File: src/rtl/mem_access_unit.sv
// MEM-stage data-memory access sequencer: one load/store at a time, request/ready
// handshake with timeout, store lane replication and load right-justification.
module mem_access_unit #(
  parameter int unsigned TIMEOUT_CYCLES = 16
) (
  input  logic        clk,
  input  logic        rst,
  input  logic        start,
  input  logic        is_store,
  input  logic [1:0]  size,
  input  logic [31:0] addr,
  input  logic [31:0] wdata,
  output logic        busy,
  output logic        done,
  output logic        err_align,
  output logic        err_timeout,
  output logic [31:0] load_data,
  output logic        mem_req,
  output logic        mem_we,
  output logic [31:0] mem_addr,
  output logic [3:0]  mem_be,
  output logic [31:0] mem_wdata,
  input  logic        mem_ready,
  input  logic [31:0] mem_rdata
);

  localparam int unsigned CNT_W = (TIMEOUT_CYCLES > 1) ? $clog2(TIMEOUT_CYCLES) : 1;
  localparam logic [CNT_W-1:0] CNT_LAST = CNT_W'(TIMEOUT_CYCLES - 1);

  typedef enum logic [1:0] {
    IDLE,
    REQ,
    FIN
  } state_t;

  state_t state, state_nxt;

  logic             is_store_q;
  logic [1:0]       size_q;
  logic [1:0]       lane_q;
  logic [CNT_W-1:0] cnt;
  logic             err_align_q;
  logic             err_timeout_q;

  logic             misaligned;
  logic [3:0]       be_nxt;
  logic [31:0]      wdata_nxt;
  logic [31:0]      rdata_aligned;

  // Alignment check and store-side lane mapping work on the raw command inputs
  always_comb begin
    misaligned = 1'b0;
    be_nxt     = '0;
    wdata_nxt  = '0;
    case (size)
      2'b00: begin
        be_nxt    = 4'b0001 << addr[1:0];
        wdata_nxt = {4{wdata[7:0]}};
      end
      2'b01: begin
        misaligned = addr[0];
        be_nxt     = addr[1] ? 4'b1100 : 4'b0011;
        wdata_nxt  = {2{wdata[15:0]}};
      end
      2'b10: begin
        misaligned = (addr[1:0] != 2'b00);
        be_nxt     = '1;
        wdata_nxt  = wdata;
      end
      default: misaligned = 1'b1;
    endcase
  end

  // Load-side lane selection uses the latched size and low address bits
  always_comb begin
    rdata_aligned = '0;
    case (size_q)
      2'b00: begin
        case (lane_q)
          2'd0:    rdata_aligned = {24'h0, mem_rdata[7:0]};
          2'd1:    rdata_aligned = {24'h0, mem_rdata[15:8]};
          2'd2:    rdata_aligned = {24'h0, mem_rdata[23:16]};
          default: rdata_aligned = {24'h0, mem_rdata[31:24]};
        endcase
      end
      2'b01:   rdata_aligned = lane_q[1] ? {16'h0, mem_rdata[31:16]} : {16'h0, mem_rdata[15:0]};
      default: rdata_aligned = mem_rdata;
    endcase
  end

  always_ff @(posedge clk) begin
    if (rst) state <= IDLE;
    else     state <= state_nxt;
  end

  always_comb begin
    state_nxt = state;
    case (state)
      IDLE: begin
        if (start) state_nxt = misaligned ? FIN : REQ;
      end
      REQ: begin
        if (mem_ready || (cnt == CNT_LAST)) state_nxt = FIN;
      end
      FIN:     state_nxt = IDLE;
      default: state_nxt = IDLE;
    endcase
  end

  always_ff @(posedge clk) begin
    if (rst) begin
      is_store_q    <= 1'b0;
      size_q        <= '0;
      lane_q        <= '0;
      cnt           <= '0;
      err_align_q   <= 1'b0;
      err_timeout_q <= 1'b0;
      load_data     <= '0;
      mem_addr      <= '0;
      mem_be        <= '0;
      mem_wdata     <= '0;
    end else begin
      case (state)
        IDLE: begin
          if (start) begin
            is_store_q <= is_store;
            size_q     <= size;
            lane_q     <= addr[1:0];
            if (misaligned) begin
              err_align_q <= 1'b1;
            end else begin
              cnt       <= '0;
              mem_addr  <= {addr[31:2], 2'b00};
              mem_be    <= be_nxt;
              mem_wdata <= wdata_nxt;
            end
          end
        end
        REQ: begin
          // mem_ready wins over the timeout on the final allowed cycle
          if (mem_ready) begin
            if (!is_store_q) load_data <= rdata_aligned;
          end else if (cnt == CNT_LAST) begin
            err_timeout_q <= 1'b1;
          end else begin
            cnt <= cnt + 1'b1;
          end
        end
        FIN: begin
          err_align_q   <= 1'b0;
          err_timeout_q <= 1'b0;
        end
        default: ;
      endcase
    end
  end

  assign busy        = (state != IDLE);
  assign done        = (state == FIN);
  assign err_align   = (state == FIN) && err_align_q;
  assign err_timeout = (state == FIN) && err_timeout_q;
  assign mem_req     = (state == REQ);
  assign mem_we      = (state == REQ) && is_store_q;

endmodule

File: config.mk
export PLATFORM = ihp-sg13g2
export DESIGN_NAME = mem_access_unit
export DESIGN_NICKNAME = d
export VERILOG_FILES = /design/src/rtl/mem_access_unit.sv
export SDC_FILE = /design/constraint.sdc
export NUM_CORES = 1
export LEC_CHECK = 0
export BUFFER_PORTS_ARGS = -buffer_cell sg13g2_buf_4
export CORE_MARGIN = 25
export CORE_UTILIZATION = 57
export CTS_CLUSTER_DIAMETER = 50
export DETAILED_ROUTE_END_ITERATION = 6
export GPL_ROUTABILITY_DRIVEN = 0
export PLACE_DENSITY = 0.93
export SLEW_MARGIN = 30
export SYNTH_ARGS = -nofsm -noshare
export SYNTH_HDL_FRONTEND = slang
export SYNTH_SLANG_ARGS = --single-unit
File: constraint.sdc
create_clock -name clk -period 1.92 [get_ports clk]
set_input_delay 0.096 -clock clk [delete_from_list [all_inputs] [get_ports clk]]
set_output_delay 0.096 -clock clk [all_outputs]
set_load 0.005 [all_outputs]
==> results of run 1 <==
[area by class of cell]
class | count | area share [%]
sequential | 111 | 33.7
clock buffer | 17 | 2.43
multi-input combinational | 486 | 28.2
tie | 113 | 5.09
clock inverter | 1 | 0.0338
timing repair buffer | 365 | 30.0
inverter | 14 | 0.518
[cell usage after synthesis, types with 2 or more instances]
library cell,number,area [um^2]
inv_1,12,65.3
a221oi_1,8,116
a21oi_1,101,916
or2_1,4,36.3
and4_1,2,29.0
nand2_1,60,435
nand2b_1,13,118
buf_2,25,227
nor4_1,3,32.7
nor3_1,24,218
and2_1,5,45.4
nor2b_1,31,281
nor2_2,2,21.8
mux2_1,9,163
dfrbpq_1,111,5440
o21ai_1,96,871
nor2_1,10,72.6
a21o_1,16,203
buf_4,12,174
nand3_1,84,762
buf_8,11,259
nand4_1,9,98.0
buf_1,24,174
a21oi_2,2,29.0
[power breakdown]
group          switching [W]  internal [W]  total (W)
clock               0.000568      0.000631    0.00120
sequential         0.0000439       0.00324    0.00329
combinational       0.000393      0.000383   0.000776
total                0.00101       0.00426    0.00526
[logic make-up after synthesis]
kind of cell / count (synthesis) / share of synthesized area (%)
compound gates: 223 / 19.6
buf+inv: 86 / 8.41
flops: 111 / 49.8
mux: 9 / 1.50
other cells: 2 / 0.133
simple gates: 254 / 20.6
[cell usage in the layout (no fill, tap or decap), drive strengths merged]
cell type    count
and3             1
nor2            12
and2             5
and4             2
a21oi          103
a21o            16
nor3            25
nor4             3
buf            306
nor2b           32
dlygate4sd3     76
tiehi          111
mux2             9
nand2b          14
o21ai           96
or4              1
nand3b           1
nand2           61
nand4            9
inv             15
a221oi           8
tielo            2
or2              4
dfrbpq         111
nand3           84
[layer usage]
layer / vias to the layer above / GRT usage, % / wire (um)
Metal5: - / 0 / 65
Metal3: 494 / 16.7 / 13100
Metal4: 6 / 1.14 / 3120
Metal2: 3357 / 37.4 / 19400
Metal1: 3222 / - / -
[sequential cells by signal (all words and copies together) (netlist names)]
| name | count |
|---|---|
| cnt | 4 |
| err_align_q | 1 |
| err_timeout_q | 1 |
| is_store_q | 1 |
| lane_q | 2 |
| load_data | 32 |
| mem_addr | 30 |
| mem_be | 4 |
| mem_wdata | 32 |
| size_q | 2 |
| state | 2 |
[how the worst max path moves through the flow]
stage / startpoint / endpoint / slack [ns]
detailed placement: state[0] / mem_addr[4] / 0.58
finish: size[0] / mem_addr[27] / 0.43
CTS: size[0] / mem_addr[30] / 0.54
global route: size[0] / mem_addr[27] / 0.37
floorplan: state[0] / mem_wdata[14] / 0.94
global placement: state[0] / mem_addr[10] / 0.64
[through the flow]
| step | instance area [um^2] | hold slack [ns] |
|---|---|---|
| floorplan | 11700 | 0.196 |
| global placement | 14500 | 0.270 |
| detailed placement | 14500 | 0.275 |
| CTS | 16100 | 0.0117 |
| global route | 16100 | 0.0168 |
| finish | 16100 | 0.0377 |
[worst max-delay path: stages]
cell           delay (ns)
dlygate4sd3_1        0.36
buf_4                0.13
a21oi_2              0.08
nor2_1               0.27
buf_1                0.28
buf_1                0.23
o21ai_1              0.11
a21oi_1              0.13
==> flow_summary.yaml, run 1 <==
clock_tree:
  cts_tree: "built"
  cts_setup_buffers: 0
  clkTransAtPathRegs_ns: 0.04
  cts_max_level: 4
  clockRootBuffer: "buf_4"
  cts_buffers: 17
  clock_latency_ns: 0.34
  clockBufferDepth: 2
  clock-sinks: 111
  cts_resized: 0
  ctsHoldBuffers: 76
timing:
  finClkSkew_ns: 0.00524
  tightestPinTransition_ns: 0.432
  worst_slack_ns: 0.428
  rsz0062_at_grt: "no"
  max_slew_margin_pct: 82.8
  fin_setup_tns_ns: 0
  hold_violations: 0
  fmax_mhz: 670
  finalMaxSlewViolations: 0
  post-route-period-util_pct: 77.7
  period_minus_slack_ns: 1.49
  drv_fanout: 1
  setup_violations: 0
detailed_routing:
  wirelength_um: 35700
  num_vias: 7079
  firstDrtPassIters: 5
  drc: 0
  wl_per_cell_um: 32.2
  vias_per_cell: 6.39
  drtIter0Drc: 874
  ant_nets: 0
setup_path:
  worstRegToRegCells: 7
  critical_path_arrival_ns: 1.68
  crit_path_end_kind: "register"
  r2r_end: "load_data[21]"
  critPathRequiredTime_ns: 2.11
  r2r_start: "state[1]"
  cp_max_fo: 8
  worstSetupStartpointType: "primary input"
  worstSetupPathType: "primary input to register"
  r2r_slack_ns: 0.47
floorplan:
  die_w_um: 188
  die_h_um: 188
  rows: 36
  pin_count: 209
  die-area_mm2: 0.0355
  start_util_pct: 58.2
  tap_cells: 0
  fp.coreArea_mm2: 0.0187
final_layout:
  nFillCells: 593
  drive_gt1_share_pct: 21.1
  antenna-diode-count: 0
  layout.nets: 1211
  area_growth_pct: 47.7
  multi_input_area_mm2: 0.00454
  final_core_util_pct: 86.0
  fin_cells: 1107
  seq_area_mm2: 0.00544
placement:
  dp_slack_ns: 0.577
  dp.cells: 1013
  port_buffers: 206
  hpwl_um: 23700
power_and_ir_drop:
  leakagePower_nw: 324
  finalPower_w: 0.00526
  irDropWorstVdd_uv: 3330
  p_per_area_mw_per_mm2: 327
yosys:
  syn_inst: 685
  netlist_area_mm2: 0.0109
  syn_area_per_cell_um2: 15.9
  yosysWarnings: 1
  ys_seq_area_share_pct: 49.8
  synth_seq_cells: 111
  yosys_most_used_dff: "dfrbpq_1"
  synth_cell_types: 35
global_routing:
  grt_pass1_wl_um: 52700
  grt_pass1_vias: 6683
  grtUsageTotal_pct: 13.2
  grt_max_degree: 17
  overflow: 0
  antenna_found_initial: 0
min_path:
  whs_path_depth: 3
  min_to: "load_data[8]"
  holdCritStartpoint: "mem_rdata[8]"
  min_path_type: "primary input to register"
run_status:
  outcome: "finished, violations left"
  failed_checks: "fanout limit"
run:
  max-cap-violations: 0
Note: power is estimated with default switching activity, not from simulation.
==> inputs of run 2 (changes only) <==
--- a/config.mk
+++ b/config.mk
@@ -7,11 +7,11 @@
 export LEC_CHECK = 0
 export BUFFER_PORTS_ARGS = -buffer_cell sg13g2_buf_4
 export CORE_MARGIN = 25
-export CORE_UTILIZATION = 57
+export CORE_UTILIZATION = 48
 export CTS_CLUSTER_DIAMETER = 50
 export DETAILED_ROUTE_END_ITERATION = 6
 export GPL_ROUTABILITY_DRIVEN = 0
-export PLACE_DENSITY = 0.93
+export PLACE_DENSITY = 0.84
 export SLEW_MARGIN = 30
 export SYNTH_ARGS = -nofsm -noshare
 export SYNTH_HDL_FRONTEND = slang
==> constraint.sdc (replaced) <==
create_clock -name clk -period 1.25 [get_ports clk]
set_input_delay 0.0625 -clock clk [delete_from_list [all_inputs] [get_ports clk]]
set_output_delay 0.0625 -clock clk [all_outputs]
set_load 0.005 [all_outputs]
==> flow_summary.yaml, run 2 (synthesis gave the netlist of run 1 again) <==
run:
  max-cap-violations: 0
min_path:
  whs_path_depth: 3
  min_path_type: "primary input to register"
global_routing:
  antenna_found_initial: 0
  grtUsageTotal_pct: 10.7
  grt_pass1_vias: 6631
  overflow: 0
  grt_pass1_wl_um: 48300
  grt_max_degree: 17
run_status:
  outcome: "finished, violations left"
  failed_checks: "fanout limit"
final_layout:
  drive_gt1_share_pct: 23.4
  largestRegisters: "load_data x32, mem_wdata x32, mem_addr x30"
  mostFrequentLayoutCells: "212 x buf_4, 111 x dfrbpq_1, 111 x tiehi, 101 x a21oi_1, 96 x o21ai_1"
  layout_commonest_cell: "buf_4"
  antenna-diode-count: 0
  area_growth_pct: 52.5
  nFillCells: 924
  layout.nets: 1220
placement:
  hpwl_um: 24000
  port_buffers: 206
detailed_routing:
  drtIter0Drc: 517
  wl_per_cell_um: 28.8
  firstDrtPassIters: 7
  num_vias: 6414
  ant_nets: 0
  drc: 0
  wl_metal2_um: 16900
  vias_per_cell: 5.75
  metal4_length_um: 1480
  wl_metal3_um: 13800
  wirelength_um: 32100
timing:
  finClkSkew_ns: 0.00470
  period_minus_slack_ns: 1.18
  finalMaxSlewViolations: 0
  post-route-period-util_pct: 94.6
  rsz0062_at_grt: "no"
  drv_fanout: 1
  tightestPinTransition_ns: 0.248
  fmax_mhz: 846
  fin_setup_tns_ns: 0
  hold_violations: 0
  setup_violations: 0
  max_slew_margin_pct: 90.1
power_and_ir_drop:
  p_per_area_mw_per_mm2: 550
  leakagePower_nw: 497
  finalPower_w: 0.00915
  irDropWorstVdd_uv: 12600
setup_path:
  worstRegToRegCells: 6
  cp_max_fo: 8
  worstSetupStartpointType: "primary input"
  crit_path_cell_trace: "dlygate4sd3_1, buf_4, a21oi_2, nor2_1, buf_1, buf_1, o21ai_1, a21oi_1"
  crit_path_end_kind: "register"
  r2r_slack_ns: 0.11
  critPathRequiredTime_ns: 1.41
  cp_slowest_stage_delay_ns: 0.36
  worstSetupPathType: "primary input to register"
  crit_slowest_cell: "dlygate4sd3_1"
  critical_path_arrival_ns: 1.34
  cpMostUsedCell: "buf_1"
floorplan:
  rows: 39
  pin_count: 209
  start_util_pct: 49.3
  die-area_mm2: 0.0403
  tap_cells: 0
  die_w_um: 201
  die_h_um: 201
  fp.coreArea_mm2: 0.0221
clock_tree:
  clockBufferDepth: 2
  clock-sinks: 111
  clkTransAtPathRegs_ns: 0.03
  clock_latency_ns: 0.30
  clockRootBuffer: "buf_8"
  cts_tree: "built"
  cts_buffers: 17
  cts_max_level: 4
-- run 2: cell types whose count changed in the layout (fill, tap and decap cells not counted), sizes merged --
cell | previous run | this run
buf | 306 | 316
dlygate4sd3 | 76 | 75
-- run 2: metal layers --
metal,part of all wire [%],up-vias,track usage (%)
Metal5,0.0062,-,0
Metal4,4.6,2,0.255
Metal3,43,269,15.9
Metal2,53,2910,28.2
Metal1,-,3233,-
-- run 2: critical path, delay by kind of cell --
kind | cells | cell delay, ns
AOI/OAI and AO/OA | 3 | 0.29
and+or+nand+nor | 1 | 0.09
buffers and inverters | 4 | 0.90
-- run 2: what timing repair did --
action	in CTS	in global routing
hold buffers	75	0
endpoints found under the hold margin	81	0
setup endpoints to repair	0	52
gates resized for setup	0	9
setup buffers	0	3
-- run 2: final timing paths --
path / startpoint / to
min reg2reg: load_data[26] / load_data[26]
max: size[0] / mem_addr[23]
max reg2reg: state[0] / mem_wdata[0]
min: mem_rdata[13] / load_data[13]
-- run 2: cell type report --
type | instances | area [um^2] | area share, %
flip-flops and latches | 111 | 5440 | 32.7
repair buffers | 374 | 5000 | 30.0
multi-input cells | 486 | 4550 | 27.3
tie cells | 113 | 820 | 4.93
clock buffers | 17 | 749 | 4.50
inverters | 14 | 83.5 | 0.502
clock inverters | 1 | 5.44 | 0.0327
-- run 2: per-stage QoR --
step	cell area (um^2)	cells	hold WS (ns)	worst slack (ns)	util [%]
floorplan	11700	796	0.163	0.267	-
global placement	14600	1020	0.237	0.105	66.0
detailed placement	14600	1020	0.241	0.0352	66.0
CTS	16600	1113	0.00831	0.0273	74.9
global route	16600	1116	0.0130	0.00107	75.1
finish	16600	1116	0.0347	0.0679	75.1
-- run 2: power by group --
part	switching, W	total (W)	internal (W)
Combinational	0.000571	0.00119	0.000617
Sequential	0.0000650	0.00506	0.00499
Clock	0.000983	0.00290	0.00192
==> inputs of run 3 (changes only) <==
--- a/config.mk
+++ b/config.mk
@@ -7,11 +7,11 @@
 export LEC_CHECK = 0
 export BUFFER_PORTS_ARGS = -buffer_cell sg13g2_buf_4
 export CORE_MARGIN = 25
-export CORE_UTILIZATION = 48
+export CORE_UTILIZATION = 53
 export CTS_CLUSTER_DIAMETER = 50
 export DETAILED_ROUTE_END_ITERATION = 6
 export GPL_ROUTABILITY_DRIVEN = 0
-export PLACE_DENSITY = 0.84
+export PLACE_DENSITY = 0.88
 export SLEW_MARGIN = 30
 export SYNTH_ARGS = -nofsm -noshare
 export SYNTH_HDL_FRONTEND = slang
==> constraint.sdc (replaced) <==
create_clock -name clk -period 1.3 [get_ports clk]
set_input_delay 0.065 -clock clk [delete_from_list [all_inputs] [get_ports clk]]
set_output_delay 0.065 -clock clk [all_outputs]
set_load 0.005 [all_outputs]
==> flow_summary.yaml, run 3 (synthesis gave the netlist of run 1 again) <==
final_layout:
  area_growth_pct: 52.0
  mostFrequentLayoutCells: "208 x buf_4, 111 x dfrbpq_1, 111 x tiehi, 101 x a21oi_1, 96 x o21ai_1"
  nFillCells: 694
  multi_input_area_mm2: 0.00455
  seq_area_mm2: 0.00544
  antenna-diode-count: 0
  layout_commonest_cell: "buf_4"
  largestRegisters: "load_data x32, mem_wdata x32, mem_addr x30"
  fin_cells: 1113
  drive_gt1_share_pct: 22.9
  layout.nets: 1217
setup_path:
  crit_path_end_kind: "register"
  path_buf_inv: 5
  critical_path_arrival_ns: 1.40
  worstSetupPathType: "primary input to register"
  cp_top_family: "buffers and inverters"
  worstSetupStartpointType: "primary input"
  crit_slowest_cell: "dlygate4sd3_1"
  critPathRequiredTime_ns: 1.46
  crit_path_cell_trace: "dlygate4sd3_1, buf_4, nor3_2, or2_1, buf_2, buf_8, buf_1, nand3_1, a21oi_1"
  cp_slowest_stage_delay_ns: 0.38
  cp_max_fo: 8
run:
  max-cap-violations: 0
global_routing:
  grt_max_degree: 17
  grtUsageTotal_pct: 12.1
  grt_pass1_vias: 6716
  overflow: 0
  grt_pass1_wl_um: 50600
  antenna_found_initial: 0
timing:
  setup_violations: 0
  worst_slack_ns: 0.0623
  post-route-period-util_pct: 95.2
  max_slew_margin_pct: 83.7
  period_minus_slack_ns: 1.24
  hold_violations: 0
  fmax_mhz: 808
  rsz0062_at_grt: "no"
  drv_fanout: 1
  tightestPinTransition_ns: 0.408
  fin_setup_tns_ns: 0
  finalMaxSlewViolations: 0
  finClkSkew_ns: 0.00644
clock_tree:
  clkTransAtPathRegs_ns: 0.03
  cts_tree: "built"
  clock_latency_ns: 0.29
  clockRootBuffer: "buf_8"
  cts_buffers: 17
  clock-sinks: 111
  cts_max_level: 4
  cts_setup_buffers: 0
  clockBufferDepth: 2
placement:
  dp.cells: 1022
  port_buffers: 206
  hpwl_um: 24000
  dp_slack_ns: 0.0648
detailed_routing:
  drc: 0
  ant_nets: 0
  drtIter0Drc: 614
  num_vias: 6746
  vias_per_cell: 6.06
  firstDrtPassIters: 4
  wirelength_um: 33800
  wl_per_cell_um: 30.4
min_path:
  min_path_type: "primary input to register"
floorplan:
  rows: 37
  start_util_pct: 54.6
  tap_cells: 0
  fp.coreArea_mm2: 0.0200
  die_h_um: 194
  pin_count: 209
  die-area_mm2: 0.0374
  die_w_um: 194
power_and_ir_drop:
  p_per_area_mw_per_mm2: 534
  irDropWorstVdd_uv: 6810
  leakagePower_nw: 379
  finalPower_w: 0.00886
run_status:
  outcome: "finished, violations left"
  failed_checks: "fanout limit"
run 3: cell types whose count changed in the layout (fill, tap and decap cells not counted), sizes merged:
cell,delta
buf,-1
dlygate4sd3,-2
run 3: worst paths after layout:
kind                  from            end  cells past startpoint  slack, ns
min               wdata[9]   mem_wdata[9]                      3       0.02
max reg2reg       state[0]   mem_wdata[0]                      6       0.09
min reg2reg  load_data[17]  load_data[17]                      2       0.29
max                addr[1]   mem_addr[26]                      9       0.06
run 3: area by class of cell:
cell class,count,share of cell area [%]
clock buffers,17,4.52
clock inverters,1,0.0328
inverters,14,0.503
multi-input cells,486,27.4
flip-flops and latches,111,32.8
tie cells,113,4.94
repair buffers,371,29.8
run 3: per-stage QoR:
| stage | util (%) | area, um^2 | hold slack (ns) |
|---|---|---|---|
| final | 82.9 | 16600 | 0.0220 |
| after global routing | 82.9 | 16600 | 0.00770 |
| after CTS | 82.8 | 16600 | 0.00162 |
| after detailed placement | 73.1 | 14600 | 0.242 |
| after global placement | 73.1 | 14600 | 0.239 |
| after floorplan | - | 11700 | 0.165 |
run 3: where the power goes:
group | switching (W) | internal (W)
Clock | 0.000997 | 0.00184
Sequential | 0.0000633 | 0.00480
Combinational | 0.000565 | 0.000587
run 3: worst register-to-register path, stage by stage, from the launching register on:
cell and delay (ns):
dfrbpq_1 0.23, or2_1 0.16, nor2_2 0.06, buf_2 0.16, buf_1 0.20, nand4_1 0.20, o21ai_1 0.07
run 3: metal layers:
layer | global-route usage, % | up-vias | wire length, um
Metal1 | - | 3233 | -
Metal2 | 32.8 | 3173 | 18200
Metal3 | 16.5 | 333 | 13100
Metal4 | 1.28 | 7 | 2420
Metal5 | 0 | - | 34
run 3: timing repair:
item                       CTS  global route
hold endpoints to repair    74             0
setup endpoints to repair    0            12
gates resized for setup      0             4
hold buffers                73             0
